`src/rtl/qif_sched_pkg.sv`:
```
// Shared types and constants for the QIF neuron scheduler and its update core.
// Widths here are the defaults; the top derives its own index width from NUM_NEURONS.
package qif_sched_pkg;

  localparam int NUM_NEURONS_DEF = 4;
  localparam int IDX_W           = $clog2(NUM_NEURONS_DEF);
  localparam int SUM_W           = 10;
  localparam int V_W             = 8;

  typedef enum logic [1:0] {
    IDLE  = 2'd0,
    SWEEP = 2'd1,
    DONE  = 2'd2
  } state_e;

  typedef logic [IDX_W-1:0] evt_t;

endpackage

```
`src/rtl/qif_update_core.sv`:
```
// Combinational QIF step: V,B -> V_next and spike flag; zero latency, no flow control.
// Square is shifted down before the sum so the 10-bit sum never overflows for 8-bit V and B.
module qif_update_core
  import qif_sched_pkg::*;
#(
  parameter int THRESH   = 200,
  parameter int V_RESET  = 0,
  parameter int SQ_SHIFT = 8,
  parameter int LEAK     = 1
) (
  input  logic [V_W-1:0] v_i,
  input  logic [V_W-1:0] b_i,
  output logic [V_W-1:0] v_d_o,
  output logic           spike_o
);

  logic [2*V_W-1:0] sq_full;
  logic [SUM_W-1:0] sum_raw;
  logic [SUM_W-1:0] sum_leak;

  assign sq_full  = {{V_W{1'b0}}, v_i} * {{V_W{1'b0}}, v_i};
  assign sum_raw  = SUM_W'(v_i) + SUM_W'(sq_full >> SQ_SHIFT) + SUM_W'(b_i);

  // Leak floors at zero rather than wrapping.
  assign sum_leak = (sum_raw > SUM_W'(LEAK)) ? (sum_raw - SUM_W'(LEAK)) : '0;

  assign spike_o  = (sum_leak >= SUM_W'(THRESH));
  assign v_d_o    = spike_o ? V_W'(V_RESET) : sum_leak[V_W-1:0];

endmodule

```
`src/rtl/qif_neuron_scheduler.sv`:
```
// Sweeps one QIF core over NUM_NEURONS states, one neuron per cycle after each tick (N+1 busy cycles).
// Spikes go to a FIFO drained by valid/ready; a push into a full FIFO without a pop is dropped and flagged.
module qif_neuron_scheduler
  import qif_sched_pkg::*;
#(
  parameter int  NUM_NEURONS = NUM_NEURONS_DEF,
  parameter int  THRESH      = 200,
  parameter int  V_RESET     = 0,
  parameter int  SQ_SHIFT    = 8,
  parameter int  LEAK        = 1,
  parameter int  FIFO_DEPTH  = 4,
  localparam int IW          = $clog2(NUM_NEURONS),
  localparam int AW          = $clog2(FIFO_DEPTH)
) (
  input  logic          clk_i,
  input  logic          rst_n_i,
  input  logic          tick_i,
  input  logic          cfg_we_i,
  input  logic [IW-1:0] cfg_addr_i,
  input  logic [7:0]    cfg_b_i,
  input  logic [IW-1:0] dbg_addr_i,
  output logic [7:0]    dbg_v_o,
  output logic          busy_o,
  output logic          sweep_done_o,
  output logic          tick_miss_o,
  output logic          evt_valid_o,
  output logic [IW-1:0] evt_idx_o,
  input  logic          evt_ready_i,
  output logic          evt_ovf_o,
  input  logic          ovf_clr_i
);

  state_e          state_q;
  logic [IW-1:0]   ptr_q;
  logic            busy_q;
  logic            done_q;
  logic            miss_q;

  logic [V_W-1:0]  v_q [NUM_NEURONS];
  logic [V_W-1:0]  b_q [NUM_NEURONS];

  logic [V_W-1:0]  v_d;
  logic            spike;
  logic            upd_en;

  logic [IW-1:0]   fifo_q [FIFO_DEPTH];
  logic [AW:0]     wr_q;
  logic [AW:0]     rd_q;
  logic            ovf_q;
  logic            ovf_d;
  logic            empty;
  logic            full;
  logic            push;
  logic            pop;
  logic            push_ok;
  logic            drop;

  assign upd_en = (state_q == SWEEP);

  qif_update_core #(
    .THRESH   (THRESH),
    .V_RESET  (V_RESET),
    .SQ_SHIFT (SQ_SHIFT),
    .LEAK     (LEAK)
  ) u_core (
    .v_i     (v_q[ptr_q]),
    .b_i     (b_q[ptr_q]),
    .v_d_o   (v_d),
    .spike_o (spike)
  );

  always_ff @(posedge clk_i or negedge rst_n_i) begin
    if (!rst_n_i) begin
      state_q <= IDLE;
      ptr_q   <= '0;
      busy_q  <= 1'b0;
      done_q  <= 1'b0;
      miss_q  <= 1'b0;
    end else begin
      miss_q <= tick_i & busy_q;
      done_q <= 1'b0;
      case (state_q)
        IDLE: begin
          if (tick_i) begin
            state_q <= SWEEP;
            ptr_q   <= '0;
            busy_q  <= 1'b1;
          end
        end
        SWEEP: begin
          if (ptr_q == IW'(NUM_NEURONS - 1)) begin
            state_q <= DONE;
            done_q  <= 1'b1;
          end else begin
            ptr_q <= ptr_q + 1'b1;
          end
        end
        DONE: begin
          state_q <= IDLE;
          busy_q  <= 1'b0;
        end
        default: begin
          state_q <= IDLE;
          busy_q  <= 1'b0;
        end
      endcase
    end
  end

  always_ff @(posedge clk_i or negedge rst_n_i) begin
    if (!rst_n_i) begin
      for (int i = 0; i < NUM_NEURONS; i++) v_q[i] <= V_W'(V_RESET);
    end else if (upd_en) begin
      v_q[ptr_q] <= v_d;
    end
  end

  // The core reads b_q before this edge, so a write to the neuron being updated lands for the next sweep.
  always_ff @(posedge clk_i or negedge rst_n_i) begin
    if (!rst_n_i) begin
      for (int i = 0; i < NUM_NEURONS; i++) b_q[i] <= '0;
    end else if (cfg_we_i) begin
      b_q[cfg_addr_i] <= cfg_b_i;
    end
  end

  assign empty   = (wr_q == rd_q);
  assign full    = (wr_q[AW] != rd_q[AW]) && (wr_q[AW-1:0] == rd_q[AW-1:0]);
  assign push    = upd_en & spike;
  assign pop     = !empty & evt_ready_i;
  // A pop on the same edge frees the head slot, so a full FIFO can still take the push.
  assign push_ok = push & (!full | pop);
  assign drop    = push & full & !pop;
  assign ovf_d   = drop | (ovf_q & !ovf_clr_i);

  always_ff @(posedge clk_i or negedge rst_n_i) begin
    if (!rst_n_i) begin
      for (int i = 0; i < FIFO_DEPTH; i++) fifo_q[i] <= '0;
      wr_q  <= '0;
      rd_q  <= '0;
      ovf_q <= 1'b0;
    end else begin
      if (push_ok) begin
        fifo_q[wr_q[AW-1:0]] <= ptr_q;
        wr_q                 <= wr_q + 1'b1;
      end
      if (pop) rd_q <= rd_q + 1'b1;
      ovf_q <= ovf_d;
    end
  end

  assign dbg_v_o      = v_q[dbg_addr_i];
  assign busy_o       = busy_q;
  assign sweep_done_o = done_q;
  assign tick_miss_o  = miss_q;
  assign evt_valid_o  = !empty;
  assign evt_idx_o    = fifo_q[rd_q[AW-1:0]];
  assign evt_ovf_o    = ovf_q;

endmodule

```
`config.mk`:
```
export PLATFORM = asap7
export DESIGN_NAME = qif_neuron_scheduler
export DESIGN_NICKNAME = d
export VERILOG_FILES = /design/src/rtl/qif_sched_pkg.sv /design/src/rtl/qif_update_core.sv /design/src/rtl/qif_neuron_scheduler.sv
export SDC_FILE = /design/constraint.sdc
export NUM_CORES = 1
export LEC_CHECK = 0
export BUFFER_PORTS_ARGS = -buffer_cell BUFx4_ASAP7_75t_R
export CAP_MARGIN = 10
export CORE_MARGIN = 1.2
export CORE_UTILIZATION = 56
export CORNER = BC
export CTS_BUF_LIST = BUFx8_ASAP7_75t_R BUFx16f_ASAP7_75t_R
export DETAILED_ROUTE_END_ITERATION = 10
export PLACE_DENSITY_LB_ADDON = 0.05
export SYNTH_ARGS = -nofsm -noshare
export SYNTH_HDL_FRONTEND = slang
export SYNTH_SLANG_ARGS = --single-unit
```
`constraint.sdc`:
```
# times in ps, capacitances in fF
create_clock -name clk_i -period 1145 [get_ports clk_i]
set_clock_uncertainty 10 [all_clocks]
set_input_delay 57.25 -clock clk_i [delete_from_list [all_inputs] [get_ports clk_i]]
set_output_delay 57.25 -clock clk_i [all_outputs]
set_load 1 [all_outputs]
```
* Yosys cells after proc, flatten, opt, wreduce, memory -nomap -nowiden *
Cells that the tools add are included.
W data, S select, Z words.

word-level totals
  output and inout port bits = 15
  bits in registers = 86

operators by class
  equal/unequal tests = 8
  magnitude comparators = 10
  muxes and demuxes = 33
  add/subtract/negate cells = 6
  bitwise gates (word level) = 15
  reduce and logical (&&, ||, !) cells = 13
  multipliers = 1

operators with widths
  kind                     count
  $mux W8                  9
  $bwmux W32               2
  $bmux W8 S2              3
  $demux W8 S2             2
  $mul A8 B8 Y16           1
  $ge A3 B3 Y1 const B     5
  $not A2 Y3               5
  $mux W2                  7
  $add A10 B8 Y10          1
  $ge A10 B8 Y1 const B    1
  $gt A10 B1 Y1 const B    1
  $mux W10                 1
  $sub A10 B1 Y10 const B  1
  $add A8 B8 Y9            1
  $lt A3 B1 Y1 const B     3
  $bwmux W8                1
  $pmux W2 S2              2
  $and A1 B1 Y1            7
  $add A3 B1 Y3 const B    2
  $bmux W2 S2              1
  $demux W2 S2             1
  $logic_and A1 B1 Y1      4
  $logic_not A1 Y1         4
  $ne A2 B2 Y1 const B     2
  15 further kinds         19

* Depth between registers and ports, before layout *
  word-level depth = 14
  depth in mapped cells = 39

* Modules after synthesis *
A second synthesis with hierarchy kept.

second synthesis, totals
  cells, all modules = 743
  area total of the unflattened synthesis = 96.972 um2

modules (own cells, without submodules)
  module                seq. area each (um2)  cells an instance  area an instance (um2)  instances
  qif_neuron_scheduler  32.601                488                68.366                  1
  qif_update_core       0.000                 255                28.606                  1

* Worst setup path before layout *
No wires, ideal clock.

  path type = reg-to-reg
  from = reg ptr_q[1]
  to = reg v_q[12] (netlist bit)
  buffers on the path = 3
  library setup time = 14.7 ps
  cell stages (with the launch flop) = 38
  setup slack = 181.9 ps
  arrival = 938.4 ps
  path through = DFFASRHQNx1 > BUFx6f > BUFx4f > AND2x2 > AO211x2 > NAND2x1 > BUFx2 > AND2x2 > XOR2x2 > XNOR2x2 > FAx1 > INVx1 > FAx1 > INVx1 > FAx1 > INVx1 > AO21x1 > AO31x2 > [2 not listed] > AO22x1 > XOR2x2 > FAx1 > INVx1 > FAx1 > INVx1 > FAx1 > FAx1 > AO221x1 > OA211x2 > OA211x2 > OR3x1 > OA221x2 > XOR2x2 > OR4x1 > AOI211x1 > AND3x1 > AO21x2

between the ends
  cells in the longest elaborated chain, start to end = 12
  elaborated cells on any way between the ends = 21
  classes of those cells = add/sub: 3; mul: 1; order compare: 4; mux: 11; bitwise: 1; reduce/logical: 1

RTL lines
  element                                                  line                                                                                 text
  start, declared                                          qif_neuron_scheduler.sv:34                                                           logic [IW-1:0] ptr_q;
  start signal, assigned                                   qif_neuron_scheduler.sv:95                                                           ptr_q <= ptr_q + 1'b1;
  $not A2 Y3 (implied by the code) *                       qif_neuron_scheduler.sv:66, qif_neuron_scheduler.sv:67, qif_neuron_scheduler.sv:114
  $bmux W8 S2                                              qif_neuron_scheduler.sv:66                                                           .v_i (v_q[ptr_q]),
  $mux W8 (implied by the code) (2 in series)              qif_neuron_scheduler.sv:66
  $mul A8 B8 Y16                                           qif_update_core.sv:21                                                                assign sq_full = {{V_W{1'b0}}, v_i} * {{V_W{1'b0}}, v_i};
  $add A8 B8 Y9                                            qif_update_core.sv:22                                                                assign sum_raw = SUM_W'(v_i) + SUM_W'(sq_full >> SQ_SHIFT) + SUM_W'(b_i);
  $add A10 B8 Y10                                          qif_update_core.sv:22
  $sub A10 B1 Y10 / $gt A10 B1 Y1 (equally long branches)  qif_update_core.sv:25                                                                assign sum_leak = (sum_raw > SUM_W'(LEAK)) ? (sum_raw - SUM_W'(LEAK)) : '0;
  $mux W10                                                 qif_update_core.sv:25
  $ge A10 B8 Y1                                            qif_update_core.sv:27                                                                assign spike_o = (sum_leak >= SUM_W'(THRESH));
  $mux W8                                                  qif_update_core.sv:28                                                                assign v_d_o = spike_o ? V_W'(V_RESET) : sum_leak[V_W-1:0];
  $bwmux W32 *                                             qif_neuron_scheduler.sv:114                                                          v_q[ptr_q] <= v_d;
  end signal, assigned by index                            qif_neuron_scheduler.sv:114
  end, declared                                            qif_neuron_scheduler.sv:39                                                           logic [V_W-1:0] v_q [NUM_NEURONS];

Every way passes the cells marked *; elsewhere a longest branch is shown, timed or not. The select of a mux whose other input is x is not followed.
A chain may end at the register's enable or synchronous reset.

* Final worst setup path *
  from = reg ptr_q[1]
  to = reg wr_q[2]

between the ends
  cells in the longest elaborated chain, start to end = 12
  elaborated cells on any way between the ends = 16
  classes of those cells = add/sub: 3; mul: 1; order compare: 2; mux: 7; bitwise: 3

RTL lines
  element                                                  line                                                    text
  $not A2 Y3 (implied by the code) *                       qif_neuron_scheduler.sv:66, qif_neuron_scheduler.sv:67
  $bmux W8 S2                                              qif_neuron_scheduler.sv:66
  $mux W8 (implied by the code) (2 in series)              qif_neuron_scheduler.sv:66
  $mul A8 B8 Y16                                           qif_update_core.sv:21
  $add A8 B8 Y9                                            qif_update_core.sv:22
  $add A10 B8 Y10 *                                        qif_update_core.sv:22
  $sub A10 B1 Y10 / $gt A10 B1 Y1 (equally long branches)  qif_update_core.sv:25
  $mux W10 *                                               qif_update_core.sv:25
  $ge A10 B8 Y1 *                                          qif_update_core.sv:27
  $and A1 B1 Y1 *                                          qif_neuron_scheduler.sv:129                             assign push = upd_en & spike;
  $and A1 B1 Y1 *                                          qif_neuron_scheduler.sv:132                             assign push_ok = push & (!full | pop);
  end signal, assigned                                     qif_neuron_scheduler.sv:145                             wr_q <= wr_q + 1'b1;
  end, declared                                            qif_neuron_scheduler.sv:47                              logic [AW:0] wr_q;

Marks and branches as above.

==> impl_metrics.tcl <==
set metrics [dict create \
    outcome "complete, no violations" \
    grt_pass1_vias 7118 \
    yosysSeqAreaShare 0.3019 \
    hold_path_class "in -> reg" \
    maxSlewHeadroom 0.2486 \
    tightestPinTransition_ps 240.4 \
    crit_path_end_kind "flop" \
    yosysTopAreaCellShare 0.3019 \
    ys_types 48 \
    cts_setup_buffers 0 \
    fin_hold_ws_ps 12.67 \
    r2r_start "ptr_q[1]" \
    cts_resized 0 \
    die_x_um 16.29 \
    crit_start "ptr_q[1]" \
    routed-via-count 7537 \
    postCtsHoldBufs 0 \
    hpwlAfterDp_um 1577 \
    drc 0 \
    cts_made_buffers 9 \
    worstSetupPathType "reg -> reg" \
    drive_above_1_share 0.2924 \
    crit_path_max_fanout 51 \
    maxSlewViolCount 0 \
    cpPeakStageDelay_ps 57 \
    via_per_inst 7.440 \
    core_um2 186.6 \
    critPathMostFrequentCell "FAx1" \
    cap_viol_max_count 0 \
    track_usage 0.1003 \
    clockBufferDepth 2 \
    final_nets 946 \
    syn-mean-instance-area_um2 0.1307 \
    diodes 0 \
    netlist_area_um2 108.0 \
    h-tree-depth 3 \
    yosysTopAreaCell "DFFASRHQNx1" \
    finalCritPeriodShare 0.9454 \
    clock-sinks 86 \
    post_drt_wl_per_cell_um 2.109 \
    syn2layout_area_growth_pct 8.102 \
    clock-root-buffer "BUFx8" \
    worstPathArrival_ps 1101 \
    synth_area_leaders "DFFASRHQNx1, AO21x1, NOR2x1, XNOR2x2, AND2x2" \
    yosys_warnings 1 \
    grt_pass1_wl_um 3483 \
    drt-pass1-iter-count 4 \
    die_area_um2 265.2 \
    cts_tree "built" \
    wl_um 2136 \
    ff2ff_path_depth 34 \
    hold_violations 0 \
    cp-start-kind "flop" \
    syn_inst 826 \
    initial_core_util 0.5786 \
    clk_transition_reported_paths_ps 14 \
    slowest_stage "FAx1" \
    port_buffers 32 \
    rsz0062_at_grt "no" \
    setup_viol 0 \
    layout_min_cycle_time_ps 1082 \
    r2r_slack_ps 63 \
    fmax_mhz 923.8 \
    ys_ff_latch 86 \
    critPathCapture "wr_q[2]" \
    worstSkewPairLatency_ps 43 \
    dr.first_iter.drc_count 227 \
    required_ps 1163 \
    gp_congestion 0.6070 \
    grt_max_degree 87 \
    ant_nets 0 \
    overflow 0 \
    r2r-end "wr_q[2]" \
    fin_tns_setup_ps 0 \
    die_h_um 16.29 \
    io_pins 33 \
    rows 50 \
]
==> worst min path at each step <==
stage,start,endpoint,depth (start not counted)
CTS,ovf_clr_i,evt_ovf_o,2
floorplan,evt_ovf_o,evt_ovf_o,1
finish,ovf_clr_i,evt_ovf_o,2
global placement,evt_ovf_o,evt_ovf_o,1
detailed placement,evt_ovf_o,evt_ovf_o,1
global route,ovf_clr_i,evt_ovf_o,2
==> per-layer routing <==
metal | track usage | vias up | wire (um)
M1 | - | 2837 | -
M3 | 0.2212 | 393 | 1151
M7 | 0 | - | 0
M5 | 0.02343 | 0 | 55
M4 | 0.01631 | 46 | 148
M2 | 0.2223 | 4261 | 782
M6 | 0 | 0 | 0
==> metrics by stage <==
step / area [um2] / utilization / setup WS (ps) / std cells
finish: 116.7 / 0.6255 / 62.57 / 1013
global route: 116.7 / 0.6255 / 23.10 / 1013
CTS: 116.7 / 0.6255 / 85.24 / 1013
detailed placement: 114.2 / 0.6119 / 91.26 / 998
global placement: 114.2 / 0.6119 / 103.0 / 998
floorplan: 111.7 / - / 181.9 / 911
==> synth_stat cells (all sizes together) <==
| library cell | n |
|---|---|
| NOR3 | 6 |
| AOI211 | 7 |
| INV | 83 |
| OR4 | 4 |
| OR2 | 16 |
| TIEHI | 1 |
| OA211 | 33 |
| OAI22 | 4 |
| XNOR2 | 33 |
| AND3 | 26 |
| AO211 | 13 |
| NOR2 | 90 |
| AOI21 | 11 |
| OR5 | 1 |
| AOI221 | 4 |
| AOI22 | 6 |
| AO31 | 4 |
| AO21 | 113 |
| AO221 | 6 |
| BUF | 47 |
| OAI21 | 8 |
| OA21 | 20 |
| OR3 | 19 |
| AND4 | 9 |
| FA | 19 |
| AO22 | 5 |
| OA31 | 1 |
| OA33 | 1 |
| NAND2 | 53 |
| OA221 | 1 |
| AND2 | 60 |
| NAND3 | 4 |
| AND5 | 3 |
| XOR2 | 16 |
| DFFASRHQN | 86 |
| MAJ | 9 |
| AO32 | 4 |
==> critical path, delay by kind of cell (launching register included) <==
family,cells,cell delay (ps)
AO/OA/AOI/OAI,7,163
XOR/XNOR,4,113
adder cells (fa/ha/maj),9,329
buffers and inverters,6,123
flip-flops,1,49
AND/OR/NAND/NOR,8,241
==> state kept, by name (all words and copies together), names as in the netlist, 2 cells and up <==
register,flops
v_q,32
fifo_q,8
b_q,32
state_q,2
rd_q,3
ptr_q,2
wr_q,3
==> layout make-up <==
cell class | instances | area [um2]
Clock buffer | 9 | 1.575
Clock inverter | 6 | 0.9623
Fill cell | 1033 | 69.90
Inverter | 83 | 3.718
Multi-Input combinational cell | 609 | 67.75
Sequential cell | 86 | 32.60
Tap cell | 100 | 2.916
Tie cell | 86 | 3.762
Timing Repair Buffer | 34 | 3.441
==> cell families (layout without fill, tap and decap cells) <==
group / Yosys count / in the layout / synth area share
AO/OA/AOI/OAI: 241 / 241 / 0.2606
AND/OR/NAND/NOR: 291 / 291 / 0.2470
flip-flops: 86 / 86 / 0.3019
buffers and inverters: 130 / 132 / 0.07021
adder cells (fa/ha/maj): 28 / 28 / 0.04685
other: 1 / 86 / 0.0004051
XOR/XNOR: 49 / 49 / 0.07305
==> layout by cell type (no fill, tap or decap), drive strengths merged, types with 6 or more instances in the layout <==
| cell | synthesis | routed |
|---|---|---|
| AOI22 | 6 | 6 |
| AND2 | 60 | 60 |
| AO21 | 113 | 113 |
| OR2 | 16 | 16 |
| INV | 83 | 87 |
| NAND2 | 53 | 53 |
| OR3 | 19 | 19 |
| BUF | 47 | 43 |
| OAI21 | 8 | 8 |
| XNOR2 | 33 | 33 |
| AO221 | 6 | 6 |
| AO211 | 13 | 13 |
| AOI21 | 11 | 11 |
| TIEHI | 1 | 86 |
| OA211 | 33 | 33 |
| AOI211 | 7 | 7 |
| DFFASRHQN | 86 | 86 |
| MAJ | 9 | 9 |
| AND4 | 9 | 9 |
| FA | 19 | 19 |
| OA21 | 20 | 20 |
| NOR2 | 90 | 90 |
| XOR2 | 16 | 16 |
| AND3 | 26 | 26 |
| NOR3 | 6 | 6 |
Power is not shown: default switching activity piles up to over one toggle a cycle in this logic, so the estimate is an artifact.
